### src/rtl/dadder_core.sv
// rtl/dadder_core.sv - unsigned adder: one S1 register stage feeding a 2-entry output FIFO
// Optional saturation on overflow is built when DADDER_CORE_SAT_EN is defined.
module dadder_core #(
  parameter int DATA_WIDTH = 32,
  parameter int CNT_WIDTH  = 16
) (
  input  logic                  clk,
  input  logic                  reset,
  input  logic                  cp_en,
  input  logic                  cp_sat,
  input  logic                  cp_clr,
  output logic                  cp_idle,
  output logic [CNT_WIDTH-1:0]  cp_count,
  input  logic                  in_vld,
  output logic                  in_rdy,
  input  logic [DATA_WIDTH-1:0] in_a,
  input  logic [DATA_WIDTH-1:0] in_b,
  output logic                  out_vld,
  input  logic                  out_rdy,
  output logic [DATA_WIDTH-1:0] out_sum,
  output logic                  out_ovf
);

  logic                  s1_vld_q, s1_vld_d;
  logic [DATA_WIDTH-1:0] s1_sum_q, s1_sum_d;
  logic                  s1_ovf_q, s1_ovf_d;
  logic [1:0]            fifo_cnt_q, fifo_cnt_d;
  logic [DATA_WIDTH-1:0] e0_sum_q, e0_sum_d, e1_sum_q, e1_sum_d;
  logic                  e0_ovf_q, e0_ovf_d, e1_ovf_q, e1_ovf_d;
  logic                  in_rdy_q, in_rdy_d;
  logic [CNT_WIDTH-1:0]  count_q, count_d;

  logic [DATA_WIDTH:0]   full;
  logic [DATA_WIDTH-1:0] res_sum;
  logic                  res_ovf;
  logic                  accept, pop, move;
  logic [1:0]            cnt_after_pop, occ_d;

  assign full    = {1'b0, in_a} + {1'b0, in_b};
  assign res_ovf = full[DATA_WIDTH];
`ifdef DADDER_CORE_SAT_EN
  assign res_sum = (res_ovf & cp_sat) ? {DATA_WIDTH{1'b1}} : full[DATA_WIDTH-1:0];
`else
  logic unused_sat;
  assign unused_sat = cp_sat;
  assign res_sum    = full[DATA_WIDTH-1:0];
`endif

  assign accept        = in_vld & in_rdy_q;
  assign pop           = (fifo_cnt_q != 2'd0) & out_rdy;
  assign cnt_after_pop = fifo_cnt_q - {1'b0, pop};
  // S1 advances whenever the FIFO has a free slot once this cycle's pop is taken
  assign move          = s1_vld_q & (cnt_after_pop != 2'd2);

  always_comb begin
    s1_vld_d   = accept | (s1_vld_q & ~move);
    s1_sum_d   = accept ? res_sum : s1_sum_q;
    s1_ovf_d   = accept ? res_ovf : s1_ovf_q;
    fifo_cnt_d = cnt_after_pop + {1'b0, move};
    e0_sum_d   = e0_sum_q;
    e0_ovf_d   = e0_ovf_q;
    e1_sum_d   = e1_sum_q;
    e1_ovf_d   = e1_ovf_q;
    // Entry 0 is the head; it only changes when refilled, so out_sum holds when empty
    if (pop && (fifo_cnt_q == 2'd2)) begin
      e0_sum_d = e1_sum_q;
      e0_ovf_d = e1_ovf_q;
    end
    if (move) begin
      if (cnt_after_pop == 2'd0) begin
        e0_sum_d = s1_sum_q;
        e0_ovf_d = s1_ovf_q;
      end else begin
        e1_sum_d = s1_sum_q;
        e1_ovf_d = s1_ovf_q;
      end
    end
    occ_d    = fifo_cnt_d + {1'b0, s1_vld_d};
    in_rdy_d = cp_en & (occ_d != 2'd3);
    if (cp_clr) begin
      count_d = '0;
    end else if (pop) begin
      count_d = count_q + {{(CNT_WIDTH-1){1'b0}}, 1'b1};
    end else begin
      count_d = count_q;
    end
  end

  always_ff @(posedge clk) begin
    if (reset) begin
      s1_vld_q   <= 1'b0;
      s1_sum_q   <= '0;
      s1_ovf_q   <= 1'b0;
      fifo_cnt_q <= 2'd0;
      e0_sum_q   <= '0;
      e0_ovf_q   <= 1'b0;
      e1_sum_q   <= '0;
      e1_ovf_q   <= 1'b0;
      in_rdy_q   <= 1'b0;
      count_q    <= '0;
    end else begin
      s1_vld_q   <= s1_vld_d;
      s1_sum_q   <= s1_sum_d;
      s1_ovf_q   <= s1_ovf_d;
      fifo_cnt_q <= fifo_cnt_d;
      e0_sum_q   <= e0_sum_d;
      e0_ovf_q   <= e0_ovf_d;
      e1_sum_q   <= e1_sum_d;
      e1_ovf_q   <= e1_ovf_d;
      in_rdy_q   <= in_rdy_d;
      count_q    <= count_d;
    end
  end

  assign in_rdy   = in_rdy_q;
  assign out_vld  = (fifo_cnt_q != 2'd0);
  assign out_sum  = e0_sum_q;
  assign out_ovf  = e0_ovf_q;
  assign cp_idle  = ~s1_vld_q & (fifo_cnt_q == 2'd0);
  assign cp_count = count_q;

endmodule

### config.mk
export PLATFORM = ihp-sg13g2
export DESIGN_NAME = dadder_core
export DESIGN_NICKNAME = d
export VERILOG_FILES = /design/src/rtl/dadder_core.sv
export SDC_FILE = /design/constraint.sdc
export NUM_CORES = 1
export LEC_CHECK = 0
export ABC_AREA = 1
export BUFFER_PORTS_ARGS = -buffer_cell sg13g2_buf_4
export CAP_MARGIN = 25
export CORE_ASPECT_RATIO = 1.4
export CORE_MARGIN = 22
export CORE_UTILIZATION = 55
export CTS_CLUSTER_DIAMETER = 40
export DETAILED_ROUTE_END_ITERATION = 10
export GPL_TIMING_DRIVEN = 1
export PLACE_DENSITY = 0.8
export SETUP_SLACK_MARGIN = 0.05
export SLEW_MARGIN = 20
export SYNTH_ARGS = -nofsm -noshare
export SYNTH_HDL_FRONTEND = slang
export SYNTH_SLANG_ARGS = --single-unit
### constraint.sdc
create_clock -name clk -period 3.3 [get_ports clk]
set_input_delay 0.33 -clock clk [delete_from_list [all_inputs] [get_ports clk]]
set_output_delay 0.33 -clock clk [all_outputs]
set_load 0.005 [all_outputs]
### ihp-sg13g2_excerpts/config.mk
# Some lines of ihp-sg13g2/config.mk
# A value set with ?= is a default, which the design's own settings replace.
export DONT_USE_CELLS += \
sg13g2_lgcp_1 \
sg13g2_sighold \
sg13g2_slgcp_1 \
sg13g2_dfrbp_2
export MIN_ROUTING_LAYER    ?= Metal2
export MAX_ROUTING_LAYER    ?= Metal5
### ihp-sg13g2_excerpts/tech.lef
# Some lines of ihp-sg13g2/lef/sg13g2_tech.lef
LAYER Metal2
  TYPE ROUTING ;
  DIRECTION VERTICAL ;
  PITCH 0.48 ;
  WIDTH 0.20 ;
END Metal2
LAYER Metal3
  TYPE ROUTING ;
  DIRECTION HORIZONTAL ;
  PITCH 0.42 ;
  WIDTH 0.20 ;
END Metal3
LAYER Metal4
  TYPE ROUTING ;
  DIRECTION VERTICAL ;
  PITCH 0.48 ;
  WIDTH 0.20 ;
END Metal4
LAYER Metal5
  TYPE ROUTING ;
  DIRECTION HORIZONTAL ;
  PITCH 0.42 ;
  WIDTH 0.20 ;
END Metal5
# Some lines of ihp-sg13g2/lef/sg13g2_stdcell.lef
SITE CoreSite
  CLASS CORE ;
  SIZE 0.48 BY 3.78 ;
END CoreSite
### ihp-sg13g2_excerpts/setRC.tcl
# Some lines of ihp-sg13g2/setRC.tcl
# kohm/um and pF/um, for estimates until the routed wires are extracted.
set_layer_rc -layer Metal2 -resistance 2.53519E-03 -capacitance 1.69121E-04
set_layer_rc -layer Metal3 -resistance 1.54329E-03 -capacitance 1.82832E-04
set_layer_rc -layer Metal4 -resistance 6.31424E-04 -capacitance 1.66454E-04
set_layer_rc -layer Metal5 -resistance 6.84051E-04 -capacitance 8.57431E-05
set_wire_rc -signal -resistance 2.07259E-03 -capacitance 1.73072E-04
set_wire_rc -clock -resistance 2.48603E-03 -capacitance 1.44812E-04
### ihp-sg13g2_excerpts/cells.lib
/* Excerpt of the cell library that the flow read, with its values unchanged. Cells: for some kinds
   of gate, the type with the most total area after synthesis of run 1. It also covers part of the
   worst setup path after layout of run 1. Some of that path's arcs have their delay table, with
   only the index points near the path's slews and loads. Where several tables fit an arc's edges,
   the slowest sets its delay; tables that set no delay on this path are left out. Other cells,
   attributes and tables are omitted. */
/* ihp-sg13g2/lib/sg13g2_stdcell_typ_1p20V_25C.lib */
library (sg13g2_stdcell_typ_1p20V_25C) {
  delay_model : table_lookup;
  capacitive_load_unit (1,pf);
  leakage_power_unit : "1pW";
  time_unit : "1ns";
  voltage_unit : "1V";
  nom_temperature : 25;
  nom_voltage : 1.2;
  operating_conditions (sg13g2_stdcell_typ_1p20V_25C) {
    process : 1;
    temperature : 25;
    voltage : 1.2;
  }
  lu_table_template (TIMING_DELAY_7x7ds1) {
    variable_1 : input_net_transition;
    variable_2 : total_output_net_capacitance;
  }
  cell (sg13g2_a21oi_1) {
    area : 9.072;
    cell_leakage_power : 114.477;
    pin (Y) {
      direction : "output";
      function : "!((A1*A2)+B1)";
    }
    pin (A1) {
      direction : "input";
      capacitance : 0.00301392;
    }
    pin (A2) {
      direction : "input";
      capacitance : 0.00304949;
    }
    pin (B1) {
      direction : "input";
      capacitance : 0.00287829;
    }
  }
  cell (sg13g2_a21oi_2) {
    area : 14.5152;
    pin (Y) {
      direction : "output";
      function : "!((A1*A2)+B1)";
      timing () {
        related_pin : "A1";
        timing_sense : negative_unate;
        timing_type : combinational;
        cell_rise (TIMING_DELAY_7x7ds1) {
          index_1 ("0.0186, 0.0966");
          index_2 ("0.001, 0.0468, 0.078");
          values ( \
            "0.0426892, 0.17852, 0.269002", \
            "0.0672979, 0.210893, 0.301835" \
          );
        }
      }
    }
    pin (A1) {
      direction : "input";
      capacitance : 0.00581304;
    }
    pin (A2) {
      direction : "input";
      capacitance : 0.00608028;
    }
    pin (B1) {
      direction : "input";
      capacitance : 0.00564011;
    }
  }
  cell (sg13g2_buf_4) {
    area : 14.5152;
    pin (X) {
      direction : "output";
      function : "A";
      timing () {
        related_pin : "A";
        timing_sense : positive_unate;
        timing_type : combinational;
        cell_rise (TIMING_DELAY_7x7ds1) {
          index_1 ("0.0186, 0.0966");
          index_2 ("0.001, 0.0936");
          values ( \
            "0.0708627, 0.146472", \
            "0.112562, 0.189354" \
          );
        }
      }
    }
    pin (A) {
      direction : "input";
      capacitance : 0.00370215;
    }
  }
  cell (sg13g2_dfrbpq_1) {
    area : 48.9888;
    cell_leakage_power : 510.516;
    pin (Q) {
      direction : "output";
      function : "IQ";
    }
    pin (CLK) {
      direction : "input";
      capacitance : 0.00276968;
    }
    pin (D) {
      direction : "input";
      capacitance : 0.00141962;
    }
    pin (RESET_B) {
      direction : "input";
      capacitance : 0.00508666;
    }
    ff (IQ,IQN) {
      clear : "RESET_B'";
      clocked_on : "CLK";
      next_state : "D";
    }
  }
  cell (sg13g2_inv_2) {
    area : 7.2576;
    pin (Y) {
      direction : "output";
      function : "!(A)";
      timing () {
        related_pin : "A";
        timing_sense : negative_unate;
        timing_type : combinational;
        cell_rise (TIMING_DELAY_7x7ds1) {
          index_1 ("0.0186, 0.0966");
          index_2 ("0.001, 0.0468");
          values ( \
            "0.0178818, 0.0843021", \
            "0.0336635, 0.126716" \
          );
        }
      }
    }
    pin (A) {
      direction : "input";
      capacitance : 0.00567488;
    }
  }
  cell (sg13g2_nand2_2) {
    area : 10.8864;
    pin (Y) {
      direction : "output";
      function : "!(A*B)";
      timing () {
        related_pin : "B";
        timing_sense : negative_unate;
        timing_type : combinational;
        cell_fall (TIMING_DELAY_7x7ds1) {
          index_1 ("0.0186, 0.0966, 0.174");
          index_2 ("0.001, 0.0468");
          values ( \
            "0.0335398, 0.133185", \
            "0.0573555, 0.170153", \
            "0.0707263, 0.201703" \
          );
        }
      }
    }
    pin (A) {
      direction : "input";
      capacitance : 0.00559162;
    }
    pin (B) {
      direction : "input";
      capacitance : 0.00571313;
    }
  }
  cell (sg13g2_nor2b_2) {
    area : 12.7008;
    pin (Y) {
      direction : "output";
      function : "!(A+!B_N)";
      timing () {
        related_pin : "B_N";
        timing_sense : positive_unate;
        timing_type : combinational;
        cell_rise (TIMING_DELAY_7x7ds1) {
          index_1 ("0.0186, 0.0966");
          index_2 ("0.001, 0.0468");
          values ( \
            "0.0785573, 0.213982", \
            "0.116584, 0.252127" \
          );
        }
      }
    }
    pin (A) {
      direction : "input";
      capacitance : 0.00567165;
    }
    pin (B_N) {
      direction : "input";
      capacitance : 0.00268047;
    }
  }
  cell (sg13g2_o21ai_1) {
    area : 9.072;
    cell_leakage_power : 126.64;
    pin (Y) {
      direction : "output";
      function : "!((A1+A2)*B1)";
      timing () {
        related_pin : "B1";
        timing_sense : negative_unate;
        timing_type : combinational;
        when : "(!A1 * A2)";
        cell_rise (TIMING_DELAY_7x7ds1) {
          index_1 ("0.0186, 0.0966");
          index_2 ("0.001, 0.0234");
          values ( \
            "0.0262113, 0.103863", \
            "0.049992, 0.147256" \
          );
        }
      }
    }
    pin (A1) {
      direction : "input";
      capacitance : 0.00337155;
    }
    pin (A2) {
      direction : "input";
      capacitance : 0.0033406;
    }
    pin (B1) {
      direction : "input";
      capacitance : 0.00320963;
    }
  }
}
---- The excerpt's cells in the synthesized netlist of run 1 ----
cells by type
  cell                           count  area of all instances (um^2)
  dfrbpq_1                       119    5829.7
  a21oi_1                        114    1034.2
  o21ai_1                        75     680.4
  nand2_2                        33     359.3
  inv_2                          16     116.1
  nor2b_2                        4      50.8
  a21oi_2                        2      29.0
  types not in the excerpt (19)  421    3496.9
  total                          784    11596.4

---- Slew, load and delay along the final worst setup path of run 1 ----
Extracted parasitics: loads include the wires, and delays are computed at the effective capacitance, not at the whole load.
start of the path
  path kind ............................... input port to flip-flop
  input arrival ........................... 0.3300 ns
arc by arc
  cell            pins      edges         input wire delay (ns)  input transition (ns)  fanout  output load (pF)  arc delay (ns)
  buf_4           A to X    rise to rise  0.0001                 0.0001                 2       0.0128            0.0706
  nand2_2         B to Y    rise to fall  0.0001                 0.0290                 2       0.0136            0.0645
  inv_2           A to Y    fall to rise  0.0002                 0.0520                 1       0.0030            0.0281
  nor2b_2         B_N to Y  rise to rise  0.0000                 0.0202                 2       0.0102            0.1064
  nand2_2         A to Y    rise to fall  0.0001                 0.0689                 1       0.0064            0.0546
  nand2_2         A to Y    fall to rise  0.0001                 0.0438                 2       0.0123            0.0447
  nand2_2         A to Y    rise to fall  0.0001                 0.0406                 2       0.0107            0.0562
  nand2_2         A to Y    fall to rise  0.0001                 0.0539                 2       0.0071            0.0392
  nand3_1         A to Y    rise to fall  0.0001                 0.0306                 2       0.0095            0.1003
  nand2_2         A to Y    fall to rise  0.0001                 0.1013                 2       0.0184            0.0741
  nand2_2         A to Y    rise to fall  0.0004                 0.0596                 2       0.0103            0.0614
  nand2_2         A to Y    fall to rise  0.0001                 0.0478                 2       0.0070            0.0372
  (+14 left out)  n/a       n/a           n/a                    n/a                    n/a     n/a               n/a
  nand2_2         A to Y    rise to fall  0.0001                 0.0472                 1       0.0059            0.0470
  nand2_2         A to Y    fall to rise  0.0000                 0.0351                 2       0.0118            0.0412
  nand2_2         A to Y    rise to fall  0.0000                 0.0387                 1       0.0041            0.0404
  o21ai_1         B1 to Y   fall to rise  0.0000                 0.0312                 2       0.0141            0.0773
  nand2_2         A to Y    rise to fall  0.0001                 0.1678                 1       0.0061            0.0756
  nand2_2         A to Y    fall to rise  0.0001                 0.0545                 2       0.0091            0.0426
  nand3_1         A to Y    rise to fall  0.0001                 0.0342                 2       0.0117            0.1154
  nand2_2         A to Y    fall to rise  0.0001                 0.1227                 2       0.0120            0.0657
  nand3_1         A to Y    rise to fall  0.0002                 0.0513                 2       0.0109            0.1169
  nand2_2         A to Y    fall to rise  0.0001                 0.1127                 1       0.0071            0.0534
  nand2_2         A to Y    rise to fall  0.0001                 0.0415                 1       0.0067            0.0472
  a21oi_2         A1 to Y   fall to rise  0.0001                 0.0375                 1       0.0020            0.0516
at the end point
  arrival ................................. 2.6176 ns
  required time ........................... 3.5347 ns
  slack ................................... 0.9171 ns

==> impl_metrics.ini, run 1 <==
[run_status]
status = complete, but fails checks
violations = fanout limit

[layout]
final_cell_mix = buf_4 (121), dfrbpq_1 (119), tiehi (119), a21oi_1 (114), inv_1 (88)
nFillCells = 941
stdcell_count = 1094
diodes = 0
final_common_cell = buf_4
fin_util_pct = 76.1
syn2layout_area_growth_pct = 36.7
drive_above_1_share_pct = 21.5
nets = 1158

[sta]
fin_crit_sh_pct = 72.2
drv_slew = 0
finalCriticalPeriod_ns = 2.38
skew_ns = 0.00570
max_clock_freq_mhz = 420
rsz0062_at_grt = no
tightest_slew_ns = 0.257
max_slew_margin_pct = 89.8
setup_violations = 0
drv_fanout = 1
setup_tns_ns = 0
hold_viol_final = 0

[power]
power.static_leakage_uw = 0.424
p_comb_share_pct = 6.4
swShare_pct = 16.9
switching_power_uw = 721
peakVddDrop_mv = 7.63
power.total_uw = 4270
p_int_uw = 3550
seq_power_share_pct = 46.9
pwr-share-clk_pct = 46.7
power_density_nw_per_um2 = 270

[cts]
post-cts-setup-buffers = 0
cts_resized = 0
insertion_delay_ns = 0.36
cts_num_sinks = 119
cts-root-buf = buf_8
tritoncts = built
numCtsBuffers = 49
cts.reportedPaths.clkPinSlew_ns = 0.02
cts.path.max_buffers = 3
ctsHtreeMaxLevel = 5
cts.hold.buffers_added = 0

[placement]
port_buffers = 121
dp.cells = 1036
gp_congestion = 0.561
dpl.hpwl_mm = 17.2

[die]
die_width_um = 167
die_h_um = 216
dieArea_um2 = 36000
core_area_um2 = 20800
std_cell_rows = 45
io_pins = 123
start_util_pct = 55.7
tap_cells = 0

[setup_path]
critPathMaxStageDelay_ns = 0.12
cp_data_required_time_ns = 3.53
slowest_stage = nand3_1
cp_top_family = simple AND/OR/NAND/NOR gates
cp_data_arrival_time_ns = 2.62
crit_top_cell = nand2_2
crit_type = in -> reg
cp_max_fo = 3
cp-end-kind = register
startpoint_type = primary input
path_buf_inv = 2

[synthesis]
synth_cells = 784
avgSynthCellArea_um2 = 14.8
syn_area_um2 = 11600
yosys_register_bits = 119
ys_types = 26
yosys_warnings = 1
yosysSeqAreaShare_pct = 50.3

[drt]
finalWirelength_mm = 22.5
ant_nets = 0
vias = 5677
wl_per_cell_um = 20.6
drcViolationCount = 0
drt-initial-drc-count = 228
dr.pass1.iters = 4
vias_per_cell = 5.19

[global_route]
grt_usage_pct = 8.73
grt_pass1_vias = 5784
grt_start_max_net_pins = 17
overflow = 0
grt_pass1_wl_mm = 36.2
antenna_found_initial = 0

[min_path]
holdCritPathClass = in -> reg

[flow_run]
drv_cap = 0
## logic make-up after synthesis
family          after synthesis  share of synthesized area [%]
simple gates                263                           19.2
compound gates              224                           18.1
buf+inv                     140                           7.73
flops                       119                           50.3
xor+xnor                     37                           4.63
other cells                   1                         0.0626
## power groups by stage
stage	Clock, uW	Combinational (uW)	Sequential [uW]
2_1_floorplan	0	176	2010
3_3_place_gp	0	265	2020
3_5_place_dp	0	269	2020
4_1_cts	2010	271	2000
5_1_grt	2100	305	2010
6_report	2000	273	2000
## final cells by class
| cell class | instances | area, um^2 | area share [%] |
|---|---|---|---|
| clock buffers | 49 | 1500 | 9.49 |
| clock inverters | 9 | 49.0 | 0.309 |
| inverters | 99 | 590 | 3.72 |
| multi-input cells | 524 | 4860 | 30.7 |
| flip-flops and latches | 119 | 5830 | 36.8 |
| tie cells | 119 | 864 | 5.45 |
| repair buffers | 175 | 2150 | 13.6 |
## synth_stat cells (all sizes together)
cell	instances	area share, %
dlygate4sd2	1	0.13
nor3	16	1.3
nor2	56	3.6
nor2b	9	0.83
nand3	44	3.4
o21ai	75	5.9
xnor2	21	2.6
or2	12	0.97
tiehi	1	0.063
xor2	16	2.0
a21oi	116	9.2
and2	1	0.078
buf	40	2.5
inv	99	5.1
dfrbpq	119	50
nand2b	10	0.78
a22oi	33	3.1
nand2	115	8.2
## metal layers
layer   part of all wire [%]  global-route usage, %  up-vias  routed length (um)
Metal2                    55                   23.2     2423               12500
Metal4                   2.4                      0        0                 532
Metal1                     -                      -     3184                   -
Metal5                     0                      0        -                   0
Metal3                    42                   13.0       70                9520
## worst register-to-register path, delay by kind of cell, from the launching register on
family	cells	stage delay, ns
AND/OR/NAND/NOR	19	1.25
buffers and inverters	15	0.80
flip-flops	1	0.19
## flip-flops by register name, indices dropped and copies added, names as in the netlist
name	flops
s1_vld_q	1
in_rdy	1
fifo_cnt_q	2
s1_ovf_q	1
out_sum	32
e1_sum_q	32
s1_sum_q	32
cp_count	16
out_ovf	1
e1_ovf_q	1
## per-stage QoR
| step | hold WS, ns | setup slack [ns] | area (um^2) |
|---|---|---|---|
| 2_1_floorplan | 0.266 | 0.925 | 12500 |
| 3_3_place_gp | 0.275 | 0.586 | 14300 |
| 3_5_place_dp | 0.279 | 0.530 | 14300 |
| 4_1_cts | 0.118 | 0.904 | 15900 |
| 5_1_grt | 0.0933 | 0.553 | 15900 |
| 6_report | 0.128 | 0.917 | 15900 |
## worst paths after layout
check | from | end | slack, ns | depth (start not counted)
max | in_b[0] | s1_ovf_q$_SDFFE_PP0P_ | 0.92 | 38
min | cp_en | in_rdy$_SDFF_PP0_ | 0.13 | 3
max reg2reg | fifo_cnt_q[0]$_SDFF_PP0_ | cp_count[15]$_SDFFE_PP0P_ | 0.94 | 34
min reg2reg | e1_sum_q[12]$_SDFFE_PP0P_ | e1_sum_q[12]$_SDFFE_PP0P_ | 0.28 | 2
No activity file was read; power rests on OpenSTA's default activity.
==> run 2, diff against run 1 <==
==> constraint.sdc (replaced) <==
create_clock -name clk -period 2.5 [get_ports clk]
set_input_delay 0.25 -clock clk [delete_from_list [all_inputs] [get_ports clk]]
set_output_delay 0.25 -clock clk [all_outputs]
set_load 0.005 [all_outputs]
==> run 2 against run 1 <==
The flow still finishes with violations (fanout limit). Clock skew grew 0.0047 ns. Hold slack lost 0.076 ns. Sequential power grew 32%. Design area grew 0.69%. Register-to-register slack lost 0.60 ns. Worst setup slack lost 0.63 ns. Total power grew 33%. Via count grew 2.4%. Largest cell class unchanged. Largest power group unchanged.
==> impl_metrics.ini, run 2 (synthesized netlist as in run 1, its figures left out) <==
[run_status]
status = complete, but fails checks
violations = fanout limit

[die]
io_pins = 123
dieArea_um2 = 36000
tap_cells = 0
die_h_um = 216
core_area_um2 = 20800
start_util_pct = 55.7
die_width_um = 167
std_cell_rows = 45

[drt]
metal2_length_mm = 13.0
vias = 5811
ant_nets = 0
drcViolationCount = 0
drt-initial-drc-count = 216
wl_metal4_um = 535
wl_per_cell_um = 20.8
dr.pass1.iters = 5
vias_per_cell = 5.24
metal3_length_mm = 9.59
finalWirelength_mm = 23.1

[setup_path]
startpoint_type = primary input
cp_data_required_time_ns = 2.74
cp_top_family = simple AND/OR/NAND/NOR gates
cp_max_fo = 2
crit_top_cell = nand2_2
endpoint = s1_ovf_q$_SDFFE_PP0P_
path_buf_inv = 2
reg2reg_from = fifo_cnt_q[0]$_SDFF_PP0_
rr_worst_depth = 34
reg2reg_slack_ns = 0.34
slowest_stage = nor2b_2
r2r_end = cp_count[15]$_SDFFE_PP0P_
path_depth = 38
cp-end-kind = register
cp_data_arrival_time_ns = 2.45
crit_type = in -> reg
crit_start = in_b[0]
critPathMaxStageDelay_ns = 0.11

[global_route]
grt_pass1_wl_mm = 37.5
antenna_found_initial = 0
grt_start_max_net_pins = 17
grt_pass1_vias = 5948
grt_usage_pct = 8.97
overflow = 0

[power]
peakVddDrop_mv = 9.28
power.static_leakage_uw = 0.426
power_density_nw_per_um2 = 355

[placement]
gp_congestion = 0.559
port_buffers = 121
dpl.hpwl_mm = 17.5
pre_cts_ws_ns = -0.0874

[sta]
finalCriticalPeriod_ns = 2.21
setup_ws_ns = 0.285
max_clock_freq_mhz = 451
hold_viol_final = 0
skew_ns = 0.0104
drv_fanout = 1
fin_crit_sh_pct = 88.6
max_slew_margin_pct = 90.3
drv_slew = 0
setup_violations = 0
rsz0062_at_grt = no
tightest_slew_ns = 0.244

[cts]
cts_num_sinks = 119
tritoncts = built
cts.path.max_buffers = 3
insertion_delay_ns = 0.36
cts-root-buf = buf_8
cts.reportedPaths.clkPinSlew_ns = 0.02
ctsHtreeMaxLevel = 5
numCtsBuffers = 49

[flow_run]
drv_cap = 0

[layout]
final_cell_mix = buf_4 (121), dfrbpq_1 (119), tiehi (119), a21oi_1 (114), inv_1 (87)
syn2layout_area_growth_pct = 37.6
fin_util_pct = 76.7
diodes = 0
final_common_cell = buf_4
nets = 1172
drive_above_1_share_pct = 21.4

[min_path]
hp-start = reset
holdCritPathClass = in -> reg
## run 2: repair_timing
| action | in CTS | in global routing |
|---|---|---|
| hold buffers | 0 | 0 |
| setup buffers | 0 | 1 |
| resized for setup | 0 | 3 |
| endpoints found under the setup margin | 0 | 3 |
## run 2: layout make-up
cell class,instances,area [um^2]
clock buffers,49,1500
clock inverters,9,49.0
fillers,917,4860
inverters,99,591
multi-input cells,524,4870
flip-flops and latches,119,5830
tie cells,119,864
repair buffers,189,2250
## run 2: through the flow
step	hold WS (ns)	area [um^2]	std cells	total power, uW	TNS (ns)
global placement	0.275	14400	1049	3020	0
floorplan	0.266	12500	902	2890	0
finish	0.0520	16000	1108	5660	0
detailed placement	0.279	14400	1049	3030	-0.185
CTS	0.0392	15900	1107	5680	0
global route	0.0310	16000	1108	5830	0
## run 2: power breakdown
| group | internal, uW | switching [uW] |
|---|---|---|
| Clock | 1900 | 744 |
| Combinational | 167 | 205 |
| Sequential | 2630 | 18.6 |
## run 2: worst min path at each step
stage | slack (ns) | cells after the start | endpoint
2_1_floorplan | 0.27 | 2 | e1_ovf_q$_SDFFE_PP0P_
5_1_grt | 0.03 | 3 | in_rdy$_SDFF_PP0_
4_1_cts | 0.04 | 2 | fifo_cnt_q[0]$_SDFF_PP0_
3_3_place_gp | 0.27 | 2 | e1_ovf_q$_SDFFE_PP0P_
6_report | 0.05 | 2 | fifo_cnt_q[0]$_SDFF_PP0_
3_5_place_dp | 0.28 | 2 | e1_sum_q[6]$_SDFFE_PP0P_
## run 2: worst register-to-register path, delay by kind of cell (launching register included)
| kind | cells | stage delay [ns] |
|---|---|---|
| and+or+nand+nor | 19 | 1.11 |
| buffers and inverters | 15 | 0.72 |
| DFF | 1 | 0.18 |
## run 2: metal layers
layer,part of all wire (%),vias to the layer above,track usage (%)
Metal5,0.0087,-,0
Metal4,2.3,2,0.168
Metal3,42,95,13.4
Metal2,56,2507,23.7
Metal1,-,3207,-
==> run 3, diff against run 2 <==
--- a/config.mk
+++ b/config.mk
@@ -14,7 +14,7 @@
 export CTS_CLUSTER_DIAMETER = 40
 export DETAILED_ROUTE_END_ITERATION = 10
 export GPL_TIMING_DRIVEN = 1
-export PLACE_DENSITY = 0.8
+export PLACE_DENSITY = 0.84
 export SETUP_SLACK_MARGIN = 0.05
 export SLEW_MARGIN = 20
 export SYNTH_ARGS = -nofsm -noshare
==> run 3 against run 2 <==
The flow still finishes with violations (fanout limit). Die area stayed put. Fmax grew 1.9%. Total power about the same. Highest routed layer is now Metal4. Global-route usage about the same. Core utilization up 0.42 points. Largest cell class unchanged. Critical path type unchanged. Clock power about the same. Combinational power hardly changed. Clock skew decreased by 0.0015 ns.
==> impl_metrics.ini, run 3 (synthesized netlist as in run 1, its figures left out) <==
[run_status]
status = complete, but fails checks
violations = fanout limit

[drt]
metal3_length_mm = 9.47
wl_per_cell_um = 21.0
ant_nets = 0
metal2_length_mm = 13.5
drcViolationCount = 0
vias_per_cell = 5.27
wl_metal4_um = 452
finalWirelength_mm = 23.4
dr.pass1.iters = 4
vias = 5873
drt-initial-drc-count = 245

[setup_path]
crit_top_cell = nand2_2
startpoint_type = primary input
slowest_stage = nand3_1
critPathMaxStageDelay_ns = 0.12
cp_data_required_time_ns = 2.75
crit_type = in -> reg
cp-end-kind = register
cp_data_arrival_time_ns = 2.42
cp_max_fo = 2

[cts]
numCtsBuffers = 49
cts-root-buf = buf_8
insertion_delay_ns = 0.37
tritoncts = built
cts.reportedPaths.clkPinSlew_ns = 0.02
cts.path.max_buffers = 3
ctsHtreeMaxLevel = 5
cts_num_sinks = 119

[global_route]
antenna_found_initial = 0
overflow = 0
grt_start_max_net_pins = 17
grt_usage_pct = 9.01
grt_pass1_vias = 5999
grt_pass1_wl_mm = 37.6

[sta]
skew_ns = 0.00894
setup_violations = 0
max_clock_freq_mhz = 460
fin_hold_ws_ns = 0.0422
drv_fanout = 1
tightest_slew_ns = 0.252
fin_crit_sh_pct = 87.0
drv_slew = 0
finalCriticalPeriod_ns = 2.17
rsz0062_at_grt = no
max_slew_margin_pct = 89.9
hold_viol_final = 0

[power]
power.static_leakage_uw = 0.418
pwr-share-clk_pct = 46.7
swShare_pct = 17.1
switching_power_uw = 966
seq_power_share_pct = 46.7
peakVddDrop_mv = 13.1
p_int_uw = 4700
power_density_nw_per_um2 = 353
p_comb_share_pct = 6.6

[placement]
dpl.hpwl_mm = 18.1
dpl_cell_area_um2 = 14400
port_buffers = 121
gp_congestion = 0.557

[layout]
diodes = 0
fin_area_um2 = 16000
final_cell_mix = buf_4 (121), dfrbpq_1 (119), tiehi (119), a21oi_1 (114), inv_1 (81)
drive_above_1_share_pct = 22.5
final_common_cell = buf_4
nets = 1179
syn2layout_area_growth_pct = 38.4

[die]
tap_cells = 0
core_area_um2 = 20800
die_h_um = 216
std_cell_rows = 45
dieArea_um2 = 36000
start_util_pct = 55.7
die_width_um = 167
io_pins = 123

[flow_run]
drv_cap = 0

[min_path]
holdCritPathClass = in -> reg
==> run 3: area by class of cell <==
| type | instances | area [um^2] |
|---|---|---|
| Clock buffer | 49 | 1500 |
| Clock inverter | 9 | 49.0 |
| Fill cell | 920 | 4770 |
| Inverter | 99 | 602 |
| Multi-Input combinational cell | 524 | 4890 |
| Sequential cell | 119 | 5830 |
| Tie cell | 119 | 864 |
| Timing Repair Buffer | 196 | 2300 |
==> run 3: routing by layer <==
layer | vias to the layer above | global-route usage [%] | share of wire (%)
Metal5 | - | 0 | 0
Metal2 | 2551 | 24.6 | 58
Metal4 | 0 | 0 | 1.9
Metal1 | 3226 | - | -
Metal3 | 96 | 13.0 | 40
==> run 3: power by group through the flow <==
stage | Clock, uW | Sequential, uW | Combinational [uW]
2_1_floorplan | 0 | 2660 | 232
4_1_cts | 2660 | 2650 | 368
6_report | 2650 | 2650 | 372
3_3_place_gp | 0 | 2660 | 356
5_1_grt | 2760 | 2650 | 415
3_5_place_dp | 0 | 2660 | 366
==> run 3: critical path: cells and delay by family <==
family	cells	cell delay (ns)
buffers and inverters	2	0.10
AND/OR/NAND/NOR	36	2.10
==> run 3: stage by stage <==
step           setup WS (ns)  utilization [%]  TNS [ns]  std cells  power (uW)
6_report               0.326             77.1         0       1115        5660
2_1_floorplan          0.205                -         0        902        2890
3_5_place_dp         -0.0438             69.3   -0.0800       1055        3030
4_1_cts               0.0879             76.8         0       1113        5680
5_1_grt               0.0374             77.1         0       1115        5830
3_3_place_gp          0.0171             69.3         0       1055        3020
==> run 3: timing repair <==
action,in CTS,in global routing
gates resized for setup,1,14
hold buffers,0,0
endpoints found under the hold margin,0,0
setup endpoints to repair,1,4
setup buffers,0,2
==> run 3: final timing paths <==
check | cells after the start | to | slack, ns | from
min | 2 | s1_ovf_q$_SDFFE_PP0P_ | 0.04 | reset
min reg2reg | 2 | e1_sum_q[27]$_SDFFE_PP0P_ | 0.28 | e1_sum_q[27]$_SDFFE_PP0P_
max | 38 | s1_sum_q[31]$_SDFFE_PP0P_ | 0.33 | in_b[0]
max reg2reg | 34 | cp_count[15]$_SDFFE_PP0P_ | 0.34 | fifo_cnt_q[0]$_SDFF_PP0_
